`src/rtl/fifo_arb_pkg.sv`:
```
// Shared types for the FIFO write-side arbiter and related schedulers.
package fifo_arb_pkg;

  typedef enum logic [0:0] {
    ARB_IDLE,
    ARB_GRANT
  } arb_state_t;

  localparam int unsigned ARB_CNT_W = 8;

endpackage

```
`src/rtl/rr_pick.sv`:
```
// Combinational round-robin picker: first set request searching upward from last_i+1, wrapping.
module rr_pick
  import fifo_arb_pkg::*;
#(
  parameter int unsigned NUM_REQ = 4,
  localparam int unsigned IdxW   = $clog2(NUM_REQ)
) (
  input  logic [NUM_REQ-1:0] req_i,
  input  logic [IdxW-1:0]    last_i,
  output logic [IdxW-1:0]    win_o,
  output logic               any_o
);

  // Walk offsets from farthest to nearest so the nearest set request overwrites the rest.
  always_comb begin
    win_o = '0;
    any_o = 1'b0;
    for (int i = int'(NUM_REQ); i >= 1; i--) begin
      automatic int          idx = (int'(last_i) + i) % int'(NUM_REQ);
      automatic logic [IdxW-1:0] k = IdxW'(idx);
      if (req_i[k]) begin
        win_o = k;
        any_o = 1'b1;
      end
    end
  end

endmodule

```
`src/rtl/fifo_wr_arb.sv`:
```
// Round-robin write-port arbiter: grants the FIFO write port to one producer for up to BURST beats.
module fifo_wr_arb
  import fifo_arb_pkg::*;
#(
  parameter int unsigned NUM_REQ = 4,
  parameter int unsigned WIDTH   = 32,
  parameter int unsigned BURST   = 4,
  localparam int unsigned IdxW   = $clog2(NUM_REQ)
) (
  input  logic                     clk_i,
  input  logic                     rst_n_i,
  input  logic [NUM_REQ-1:0]       req_valid_i,
  input  logic [NUM_REQ*WIDTH-1:0] req_data_i,
  output logic [NUM_REQ-1:0]       req_ready_o,
  output logic [WIDTH-1:0]         fifo_wdata_o,
  output logic                     fifo_wr_en_o,
  input  logic                     fifo_full_i,
  output logic                     grant_valid_o,
  output logic [IdxW-1:0]          grant_id_o
);

  localparam logic [ARB_CNT_W-1:0] BurstCnt = ARB_CNT_W'(BURST);
  localparam logic [IdxW-1:0]      LastRst  = IdxW'(NUM_REQ - 1);

  arb_state_t           state_q, state_d;
  logic [IdxW-1:0]      owner_q, owner_d;
  logic [IdxW-1:0]      last_q, last_d;
  logic [ARB_CNT_W-1:0] cnt_q, cnt_d;

  logic [WIDTH-1:0] req_word [NUM_REQ];
  logic [IdxW-1:0]  pick_win;
  logic             pick_any;
  logic             own_valid;
  logic             xfer;

  for (genvar g = 0; g < NUM_REQ; g++) begin : gen_unpack
    assign req_word[g] = req_data_i[g*WIDTH +: WIDTH];
  end

  rr_pick #(
    .NUM_REQ(NUM_REQ)
  ) u_rr_pick (
    .req_i  (req_valid_i),
    .last_i (last_q),
    .win_o  (pick_win),
    .any_o  (pick_any)
  );

  assign own_valid = req_valid_i[owner_q];
  assign xfer      = own_valid && !fifo_full_i;

  always_comb begin
    state_d      = state_q;
    owner_d      = owner_q;
    last_d       = last_q;
    cnt_d        = cnt_q;
    req_ready_o  = '0;
    fifo_wr_en_o = 1'b0;
    fifo_wdata_o = '0;
    unique case (state_q)
      ARB_IDLE: begin
        if (pick_any) begin
          state_d = ARB_GRANT;
          owner_d = pick_win;
          cnt_d   = '0;
        end
      end
      ARB_GRANT: begin
        req_ready_o[owner_q] = !fifo_full_i;
        fifo_wr_en_o         = xfer;
        fifo_wdata_o         = req_word[owner_q];
        // Owner dropping valid releases regardless of full; a full stall holds count and grant.
        if (!own_valid) begin
          state_d = ARB_IDLE;
          last_d  = owner_q;
        end else if (xfer) begin
          cnt_d = cnt_q + 1'b1;
          if (cnt_d == BurstCnt) begin
            state_d = ARB_IDLE;
            last_d  = owner_q;
          end
        end
      end
      default: state_d = ARB_IDLE;
    endcase
  end

  always_ff @(posedge clk_i or negedge rst_n_i) begin
    if (!rst_n_i) begin
      state_q <= ARB_IDLE;
      owner_q <= LastRst;
      last_q  <= LastRst;
      cnt_q   <= '0;
    end else begin
      state_q <= state_d;
      owner_q <= owner_d;
      last_q  <= last_d;
      cnt_q   <= cnt_d;
    end
  end

  assign grant_valid_o = (state_q == ARB_GRANT);
  assign grant_id_o    = grant_valid_o ? owner_q : last_q;

endmodule
```
`config.mk`:
```
export PLATFORM = ihp-sg13g2
export DESIGN_NAME = fifo_wr_arb
export DESIGN_NICKNAME = d
export VERILOG_FILES = /design/src/rtl/fifo_arb_pkg.sv /design/src/rtl/rr_pick.sv /design/src/rtl/fifo_wr_arb.sv
export SDC_FILE = /design/constraint.sdc
export NUM_CORES = 1
export LEC_CHECK = 0
export BUFFER_PORTS_ARGS = -buffer_cell sg13g2_buf_2
export CAP_MARGIN = 10
export CORE_AREA = 25 25 116 110
export CTS_CLUSTER_SIZE = 6
export DETAILED_ROUTE_END_ITERATION = 8
export DIE_AREA = 0 0 141 135
export PLACE_DENSITY = 0.94
export SLEW_MARGIN = 10
export SYNTH_ARGS = -nofsm -noshare
export SYNTH_HDL_FRONTEND = slang
export SYNTH_SLANG_ARGS = --single-unit
export TNS_END_PERCENT = 5
```
`constraint.sdc`:
```
create_clock -name clk_i -period 1.93 [get_ports clk_i]
set_input_delay 0.386 -clock clk_i [delete_from_list [all_inputs] [get_ports clk_i]]
set_output_delay 0.386 -clock clk_i [all_outputs]
set_load 0.02 [all_outputs]
```
# Yosys cells after proc, flatten, opt, wreduce, memory -nomap -nowiden
# Index checks and enable logic that the tools add are counted.
[op_classes]
addsub = 5
order_cmp = 7
n_eq_ne = 6
n_mux = 39
bitwise = 3
n_reduce_logical = 6
[op_table]
columns = ["cell", "count"]
rows = [
  ["$mux 32", 3],
  ["$bmux 32 s2", 1],
  ["$mux 8", 3],
  ["$mux 2", 8],
  ["$pmux 8 s2", 1],
  ["$lt 2x3->1 const B", 5],
  ["$mux 1", 15],
  ["$bmux 1 s2", 5],
  ["$add 8x1->8 const B", 1],
  ["$eq 8x3->1 const B", 1],
  ["$ne 2x1->1 const B", 4],
  ["$reduce_and 3->1", 2],
  ["$add 2x1->2 const B", 2],
  ["$add 2x2->2 const B", 2],
  ["$and 4x4->4", 1],
  ["$mux 4", 1],
  ["$ge 3x3->1 const B", 1],
  ["$not 2->3", 1],
  ["$demux 1 s2", 1],
  ["$ge 2x1->1 const B", 1],
  ["$logic_and 1x1->1", 2],
  ["$ne 2x2->1 const B", 1],
  ["$pmux 1 s2", 1],
  ["$reduce_and 2->1", 1],
  ["other kinds (2)", 2],
]
[word_totals]
regBits = 13
input_bits = 135
output_inout_bits = 40
word_cells = 70

# Depth between registers and ports, before layout
# Gate-level depths: netlist of run 1.
[depth]
depth_word = 9
mapped_depth = 6
mapped_depth_nobuf = 5

# Cells and area by module
# A second synthesis of run 1 with hierarchy kept.
[unflattened]
hier_cells = 192
hier_area_um2 = 3300.3
[modules_own_cells]
columns = ["mod", "n_inst", "cells_each", "area_per_inst_um2", "seq_area_each_um2"]
rows = [
  ["fifo_wr_arb", 1, 177, 3158.8, 636.9],
  ["rr_pick", 1, 15, 141.5, 0.0],
]

# Worst setup path after synthesis of run 1
# Ideal clock, no wire load.
[synth_path]
kind = "register to output"
start = "register owner_q[1]"
end = "output fifo_wdata_o[4]"
t_arrival_ns = 0.909
required_time_ns = 1.544
path_slack_ns = 0.635
stages_incl_launch_ff = 5
n_path_buf = 2
cell_sequence = "dfrbpq_1 -> buf_4 -> buf_2 -> mux4_1 -> and2_1"
[synth_via]
elab_chain_len = 5
[synth_lines]
columns = ["item", "line", "source"]
rows = [
  ["from (decl)", "fifo_wr_arb.sv:26", "logic [IdxW-1:0] owner_q, owner_d;"],
  ["from (signal assigned)", "fifo_wr_arb.sv:91", "owner_q <= LastRst;"],
  ["from (signal assigned)", "fifo_wr_arb.sv:96", "owner_q <= owner_d;"],
  ["$not 2->3 (not written as such)", "fifo_wr_arb.sv:71", "fifo_wdata_o = req_word[owner_q];"],
  ["$bmux 32 s2", "fifo_wr_arb.sv:71", ""],
  ["$mux 32 (not written as such) (2 in series)", "fifo_wr_arb.sv:71", ""],
  ["$mux 32", "fifo_wr_arb.sv:60", "unique case (state_q)"],
  ["to (decl)", "fifo_wr_arb.sv:15", "output logic [WIDTH-1:0] fifo_wdata_o,"],
]
# No other way between the ends. The select of a mux whose other input is x is not followed.

# Final worst setup path of run 1
[layout_path]
start = "register owner_q[1]"
end = "output fifo_wdata_o[19]"
# The elaborated chain is that of the path after synthesis.

==> results of run 1 <==
## cells in the mapped netlist (all sizes together)
| library cell | number | area [sq um] |
|---|---|---|
| nand4 | 5 | 54.4 |
| a21o | 9 | 114 |
| mux2 | 4 | 72.6 |
| nand2 | 14 | 105 |
| nor2b | 5 | 45.4 |
| nor3 | 5 | 45.4 |
| and3 | 1 | 12.7 |
| dfrbpq | 13 | 637 |
| or3 | 1 | 12.7 |
| a221oi | 1 | 14.5 |
| a21oi | 2 | 18.1 |
| nor2 | 3 | 21.8 |
| buf | 14 | 143 |
| and2 | 40 | 363 |
| a22oi | 2 | 21.7 |
| nand3 | 5 | 45.4 |
| inv | 4 | 21.8 |
| nand2b | 1 | 9.07 |
| nand3b | 2 | 25.4 |
| or4 | 2 | 29.0 |
| mux4 | 33 | 1260 |
| or2 | 3 | 27.2 |
| and4 | 2 | 29.0 |
| o21ai | 12 | 109 |
## final cells by class
| class | count | share of cell area, % |
|---|---|---|
| Clock buffer | 3 | 0.892 |
| Clock inverter | 1 | 0.111 |
| Inverter | 4 | 0.446 |
| Multi-Input combinational cell | 152 | 49.8 |
| Sequential cell | 13 | 13.0 |
| Timing Repair Buffer | 194 | 35.7 |
## tightest hold or removal path: stages, from the launching register on
cell and delay (ns):
dfrbpq_1 0.21, o21ai_1 0.05, o21ai_1 0.05
## final timing paths
kind / end / slack (ns) / cells after the start
setup / recovery: fifo_wdata_o[19] / 0.16 / 5
hold / removal: cnt_q[3]$_DFFE_PN0P_ / 0.34 / 2
setup reg to reg: cnt_q[7]$_DFFE_PN0P_ / 0.52 / 4
hold reg to reg: cnt_q[3]$_DFFE_PN0P_ / 0.34 / 2
max in group asynchronous: grant_valid_o$_DFF_PN0_ / 1.20 / 2
min in group asynchronous: cnt_q[6]$_DFFE_PN0P_ / 0.43 / 1
## power by group
| part | switching (mW) | total, mW | internal [mW] |
|---|---|---|---|
| registers | 0.0784 | 0.549 | 0.470 |
| clock network | 0.0596 | 0.119 | 0.0590 |
| logic | 1.00 | 2.24 | 1.24 |
## logic make-up (layout without fill, tap and decap cells)
kind of cell | count (synthesis) | after routing
mux | 37 | 37
compound gates | 26 | 26
simple gates | 89 | 89
buf+inv | 18 | 202
flops | 13 | 13
## registers in the layout, summed over array words and instances (netlist names)
signal / flops
cnt_q: 8
grant_valid_o: 1
last_q: 2
owner_q: 2
## per-layer routing
layer | global-route usage (%) | vias to the layer above
Metal2 | 23.8 | 1043
Metal4 | 0.0498 | 0
Metal5 | 0 | -
Metal3 | 13.9 | 58
Metal1 | - | 1114
## per-stage QoR
stage	instance area (sq um)	power (mW)	setup slack (ns)
finish	4880	2.90	0.156
global route	4880	3.06	0.0911
CTS	4880	2.91	0.149
detailed placement	4840	2.79	0.355
global placement	4840	2.73	0.384
floorplan	3240	2.15	0.635
==> results.toml, run 1 <==
[status]
status = "finished, final reports clean"

[cts]
postCtsResizedCells = 0
cts_setup_buffers = 0
htree_levels = 1
root_buffer = "buf_4"
cts_tree = "built"
cts.sinks = 13
clk_latency_ns = 0.18
cts_made_buffers = 3
clkTransAtPathRegs_ns = 0.05
clk_path_buf_depth = 2
cts_hold_buf = 0

[placed_design]
place.gp.congestion = 0.680
post-dp-hpwl_um = 12100
dpl.cell_count = 363
port_buffers = 174

[synth]
syn_area_sq_um = 3240
synthXorXnorAreaFrac_pct = 0
synthDistinctLibCells = 28
synth_comb_area_leader = "multiplexers"
synth_cells = 183
synth_area_per_cell_sq_um = 17.7
yosysSeqAreaShare_pct = 19.7
yosys_warnings = 1
synth_compound_area_share_pct = 8.58
yosys.area_share.simple_pct = 25.5
synth.area.mux_share_pct = 41.1
synth_seq_cells = 13
synth_fp_nets = 318

[routing]
drtIter0Drc = 146
wl_metal2_um = 7010
metal4_length_um = 397
drc = 0
wl_metal3_um = 5960
vias = 2215
top_layer = "Metal4"
routed_via_density = 6.04
detail-route-antenna-nets = 0
routed_wl_um = 13400
wl_per_cell_um = 36.4
first_pass_iters = 4

[floorplan]
core_area_sq_um = 7500
tapCellCount = 0
die_area_sq_um = 19000
rows = 22
die_y_um = 135
num_io_pins = 175
die_width_um = 141
start_util_pct = 43.1

[timing]
slew_violations = 0
post-route-period-util_pct = 91.9
drv_fanout = 0
fmax_mhz = 564
setup_viol = 0
final-hold-violation-count = 0
fin_hold_ws_ns = 0.345
rsz0062_at_grt = "no"
final.setup.tns_ns = 0
tightest_slew_ns = 0.383
min_period_ns = 1.77
clock_skew_ns = 0.00241
slew_headroom_pct = 84.7

[power]
max-vdd-ir-drop_v = 0.00435
p_leak_nw = 202
power_density_nw_per_um2 = 595

[finish]
nFillCells = 386
drive_gt1_share_pct = 49.3
final_cell_mix = "buf_2, and2_1, mux4_1, buf_1"
final_nets = 503
syn_to_final_growth_pct = 51.0
antenna_cells = 0
layout_commonest_cell = "buf_2"
instances_no_fill = 367
multi_input_area_sq_um = 2430
final_util_pct = 65.1
register_area_sq_um = 637

[global_route]
overflow = 0
first_global_vias = 2188
grt_antenna_before_repair = 0
grt_pass1_wl_um = 18500
grt_max_degree = 9
grt_usage_pct = 9.14

[min_path]
worstHoldStart = "cnt_q[3]$_DFFE_PN0P_"
min_path_type = "register to register"

[critical_path]
cp_top_family = "buffers and inverters"
r2r-start = "owner_q[1]$_DFFE_PN1P_"
path_cells = "buf_2 > buf_2 > mux4_1 > and2_1 > buf_2"
crit_start = "owner_q[1]$_DFFE_PN1P_"
crit_path_max_fanout = 7
cp_common_cell = "buf_2"
cp_data_arrival_time_ns = 1.39
setup.worst_path.end_class = "output pin"
path_class = "register to output pin"
slowest_delay_ns = 0.32
crit_required_ns = 1.54
crit_slowest_cell = "dfrbpq_1"
crit_path_start_kind = "register"
path_buf_inv = 3

[flow_run]
maxCapViolCount = 0
(Power assumes the default switching activity.)
==> run 2, diff against run 1 <==
--- a/config.mk
+++ b/config.mk
@@ -11,9 +11,10 @@
 export CTS_CLUSTER_SIZE = 6
 export DETAILED_ROUTE_END_ITERATION = 8
 export DIE_AREA = 0 0 141 135
-export PLACE_DENSITY = 0.94
+export PLACE_DENSITY = 0.95
 export SLEW_MARGIN = 10
 export SYNTH_ARGS = -nofsm -noshare
 export SYNTH_HDL_FRONTEND = slang
+export SYNTH_HIERARCHICAL = 1
 export SYNTH_SLANG_ARGS = --single-unit
 export TNS_END_PERCENT = 5
==> constraint.sdc (replaced) <==
create_clock -name clk_i -period 1.93 [get_ports clk_i]
set_input_delay 0.386 -clock clk_i [delete_from_list [all_inputs] [get_ports clk_i]]
set_output_delay 0.386 -clock clk_i [all_outputs]
set_load 0.005 [all_outputs]
==> results.toml, run 2 <==
[finish]
antenna_cells = 0
layout_commonest_cell = "buf_2"
reg_top3 = "cnt_q: 8 flops, last_q: 2 flops, owner_q: 2 flops"
largest_register_ff_count = 8
nFillCells = 378
instances_no_fill = 378
syn_to_final_growth_pct = 48.9
drive_gt1_share_pct = 47.4
final_nets = 514
regMostFlops = "cnt_q"
final_cell_mix = "buf_2, and2_1, mux4_1, buf_1, nand2_1"

[timing]
fin_hold_ws_ns = 0.329
clock_skew_ns = 0.00552
final-hold-violation-count = 0
fmax_mhz = 591
min_period_ns = 1.69
post-route-period-util_pct = 87.7
tightest_slew_ns = 0.377
rsz0062_at_grt = "no"
final.setup.tns_ns = 0
setup_viol = 0
drv_fanout = 0
slew_violations = 0
slew_headroom_pct = 85.0

[critical_path]
cp_data_arrival_time_ns = 1.31
r2r-start = "cnt_q[0]$_DFFE_PN0P_"
crit_required_ns = 1.54
crit_start = "owner_q[0]$_DFFE_PN1P_"
crit_path_start_kind = "register"
crit_path_max_fanout = 8
path_class = "register to output pin"
setup.worst_path.end_class = "output pin"

[synth]
synth_compound_area_share_pct = 9.18
synthTopCellsByCount = "and2_1, mux4_1, nand2_1, dfrbpq_1, o21ai_1"
synth_comb_area_leader = "multiplexers"
synthFlopType = "dfrbpq_1"
yosys.area_share.simple_pct = 24.5
synth.top_cell.area_share_pct = 38.1
yosys-top-cells-area = "mux4_1, dfrbpq_1, and2_1"
synth_area_per_cell_sq_um = 17.2
synth_fp_nets = 327
yosysMostFrequentCell = "and2_1"
yosys_warnings = 4
synth_seq_cells = 13
synthXorXnorAreaFrac_pct = 0.440
yosysSeqAreaShare_pct = 19.3
synthDistinctLibCells = 26
synth.largest_area_cell = "mux4_1"
syn_area_sq_um = 3300
synth_cells = 192
synth.area.mux_share_pct = 39.7

[flow_run]
maxCapViolCount = 0

[cts]
cts_hold_buf = 0
cts_made_buffers = 3
cts_tree = "built"
cts_setup_buffers = 0
cts.sinks = 13
root_buffer = "buf_4"
clk_latency_ns = 0.17
clkTransAtPathRegs_ns = 0.04
clk_path_buf_depth = 2
postCtsResizedCells = 0
htree_levels = 1

[routing]
drc = 0
routed_via_density = 6.00
wl_metal2_um = 6810
wl_per_cell_um = 35.1
metal4_length_um = 365
drtIter0Drc = 200
detail-route-antenna-nets = 0
routed_wl_um = 13300
first_pass_iters = 4
wl_metal3_um = 6060
top_layer = "Metal5"
vias = 2267

[floorplan]
core_area_sq_um = 7500
tapCellCount = 0
die_width_um = 141
start_util_pct = 44.0
num_io_pins = 175
die_y_um = 135
die_area_sq_um = 19000
rows = 22

[min_path]
worstHoldStart = "cnt_q[2]$_DFFE_PN0P_"
min_path_type = "register to register"

[global_route]
grt_pass1_wl_um = 17900
grt_antenna_before_repair = 0
grt_usage_pct = 8.78
grt_max_degree = 9
first_global_vias = 2206
overflow = 0

[power]
clockPowerShare_pct = 4.4
seq_power_share_pct = 20.4
p_comb_share_pct = 75.2
power_density_nw_per_um2 = 527
sw_frac_of_total_pct = 34.3
max-vdd-ir-drop_v = 0.00435
p_int_mw = 1.70
p_leak_nw = 201
power_switching_uw = 888

[status]
status = "finished, final reports clean"

[placed_design]
post-dp-hpwl_um = 12200
dpl.cell_count = 374
port_buffers = 174
place.gp.congestion = 0.672
-- run 2: power groups by stage --
stage | combinational (mW) | clock (mW) | sequential (mW)
final | 1.95 | 0.114 | 0.530
after global routing | 2.08 | 0.126 | 0.539
after CTS | 1.94 | 0.116 | 0.530
after detailed placement | 1.94 | 0 | 0.535
after global placement | 1.89 | 0 | 0.531
after floorplan | 1.38 | 0 | 0.504
-- run 2: cell families after synthesis --
kind of cell	count (synthesis)
XOR/XNOR	1
AO/OA/AOI/OAI	31
AND/OR/NAND/NOR	88
flip-flops	13
buffers and inverters	23
multiplexers	36
-- run 2: layer usage --
| layer | global-route usage, % | vias to the layer above |
|---|---|---|
| Metal5 | 0.0759 | - |
| Metal1 | - | 1137 |
| Metal2 | 22.1 | 1036 |
| Metal4 | 0.0498 | 4 |
| Metal3 | 13.9 | 90 |
-- run 2: per-stage QoR --
stage	instance area (sq um)	worst slack (ns)	util (%)	power, mW
final	4910	0.237	65.5	2.59
after global routing	4910	0.160	65.5	2.75
after CTS	4910	0.245	65.5	2.59
after detailed placement	4860	0.439	64.8	2.47
after global placement	4860	0.467	64.8	2.42
after floorplan	3300	0.734	-	1.89
-- run 2: final cells by class --
cell class / count / area, sq um / share of cell area, %
multi-input combinational: 156 / 2440 / 49.6
clock inverter: 1 / 5.44 / 0.111
inverter: 8 / 43.5 / 0.886
sequential: 13 / 637 / 13.0
clock buffer: 3 / 43.5 / 0.886
timing repair buffer: 197 / 1750 / 35.6
-- run 2: worst max-delay path, cell delays in order (launching register included) --
cell	delay [ns]
dfrbpq_1	0.25
buf_1	0.25
buf_1	0.27
mux4_1	0.19
and2_1	0.08
buf_2	0.08
-- run 2: worst paths after layout --
| check | to | slack [ns] | cells past startpoint |
|---|---|---|---|
| max | fifo_wdata_o[27] | 0.24 | 5 |
| min reg2reg | cnt_q[2]$_DFFE_PN0P_ | 0.33 | 1 |
| max in group asynchronous | owner_q[0]$_DFFE_PN1P_ | 1.22 | 2 |
| max reg2reg | last_q[1]$_DFFE_PN1P_ | 0.70 | 5 |
| min in group asynchronous | cnt_q[7]$_DFFE_PN0P_ | 0.45 | 1 |
| min | cnt_q[2]$_DFFE_PN0P_ | 0.33 | 1 |
==> run 3, diff against run 2 <==
--- a/config.mk
+++ b/config.mk
@@ -11,6 +11,7 @@
 export CTS_CLUSTER_SIZE = 6
 export DETAILED_ROUTE_END_ITERATION = 8
 export DIE_AREA = 0 0 141 135
+export MAX_ROUTING_LAYER = Metal4
 export PLACE_DENSITY = 0.95
 export SLEW_MARGIN = 10
 export SYNTH_ARGS = -nofsm -noshare
==> results.toml, run 3 (synthesis gave the netlist of run 2 again) <==
[finish]
layout_commonest_cell = "buf_2"
largest_register_ff_count = 8
regMostFlops = "cnt_q"
reg_top3 = "cnt_q: 8 flops, last_q: 2 flops, owner_q: 2 flops"
final_nets = 514
drive_gt1_share_pct = 47.4
antenna_cells = 0
final_cell_mix = "buf_2, and2_1, mux4_1, buf_1, nand2_1"
syn_to_final_growth_pct = 48.9

[power]
p_leak_nw = 201
power_density_nw_per_um2 = 528
max-vdd-ir-drop_v = 0.00434

[floorplan]
die_area_sq_um = 19000
rows = 22
num_io_pins = 175
die_width_um = 141
die_y_um = 135
start_util_pct = 44.0
core_area_sq_um = 7500
tapCellCount = 0

[global_route]
first_global_vias = 2191
overflow = 0
grt_pass1_wl_um = 18000
grt_max_degree = 9
grt_antenna_before_repair = 0
grt_usage_pct = 12.2

[critical_path]
worst-r2r-cell-count = 5
crit_path_start_kind = "register"
path_class = "register to output pin"
crit_required_ns = 1.54
setup.worst_path.end_class = "output pin"
cp_data_arrival_time_ns = 1.32
crit_path_max_fanout = 8

[cts]
cts_hold_buf = 0
cts_made_buffers = 3
cts.sinks = 13
cts_tree = "built"
clk_path_buf_depth = 2
htree_levels = 1
clk_latency_ns = 0.17
postCtsResizedCells = 0
clkTransAtPathRegs_ns = 0.04
root_buffer = "buf_4"
cts_setup_buffers = 0

[routing]
routed_via_density = 5.92
detail-route-antenna-nets = 0
routed_wl_um = 13200
wl_per_cell_um = 35.0
wl_metal2_um = 6790
first_pass_iters = 4
vias = 2237
drc = 0
wl_metal3_um = 6120
metal4_length_um = 325
drtIter0Drc = 184

[timing]
setup_viol = 0
clock_skew_ns = 0.00530
post-route-period-util_pct = 88.3
rsz0062_at_grt = "no"
fmax_mhz = 587
final-hold-violation-count = 0
slew_headroom_pct = 85.0
tightest_slew_ns = 0.375
final.setup.tns_ns = 0
fin_ws_ns = 0.226
slew_violations = 0
min_period_ns = 1.70
drv_fanout = 0

[placed_design]
post-dp-hpwl_um = 12200
place.gp.congestion = 0.851
pre_cts_ws_ns = 0.439
port_buffers = 174

[min_path]
min_path_type = "register to register"
hold_depth = 1

[flow_run]
maxCapViolCount = 0

[status]
status = "finished, final reports clean"
[run 3: per-stage QoR]
step           cell area, sq um  hold slack (ns)  total power [mW]  utilization (%)  cells
2_1_floorplan              3300            0.282              1.89                -    192
3_5_place_dp               4860            0.319              2.47             64.8    374
6_report                   4910            0.329              2.59             65.5    378
5_1_grt                    4910            0.354              2.75             65.5    378
4_1_cts                    4910            0.332              2.59             65.5    378
3_3_place_gp               4860            0.311              2.42             64.8    374
[run 3: area by class of cell]
type                       instances  area (sq um)
fill                             378          2590
multi-input combinational        156          2440
timing repair buffer             197          1750
sequential                        13           637
clock buffer                       3          43.5
inverter                           8          43.5
clock inverter                     1          5.44
[run 3: metal layers]
layer	part of all wire, %	track usage [%]	vias to the layer above
Metal4	2.5	0	0
Metal1	-	-	1136
Metal2	51	22.2	1018
Metal3	46	14.0	83
Metal5	0	-	-
[run 3: final timing paths]
kind | from | endpoint | slack, ns
worst min-delay path | cnt_q[2]$_DFFE_PN0P_ | cnt_q[2]$_DFFE_PN0P_ | 0.33
min in group asynchronous | rst_n_i | cnt_q[7]$_DFFE_PN0P_ | 0.45
worst max-delay path | owner_q[0]$_DFFE_PN1P_ | fifo_wdata_o[27] | 0.23
worst min register to register | cnt_q[2]$_DFFE_PN0P_ | cnt_q[2]$_DFFE_PN0P_ | 0.33
max in group asynchronous | rst_n_i | cnt_q[3]$_DFFE_PN0P_ | 1.22
worst max register to register | cnt_q[0]$_DFFE_PN0P_ | last_q[1]$_DFFE_PN1P_ | 0.72
[run 3: critical path, stage by stage (launching register included)]
cell and delay (ns):
dfrbpq_1 0.25, buf_1 0.26, buf_1 0.27, mux4_1 0.19, and2_1 0.08, buf_2 0.09
[run 3: power by group]
part           switching (mW)  total (mW)  internal (mW)
combinational           0.774        1.95           1.18
sequential             0.0619       0.530          0.468
clock                  0.0544       0.113         0.0588
total                   0.891        2.59           1.70
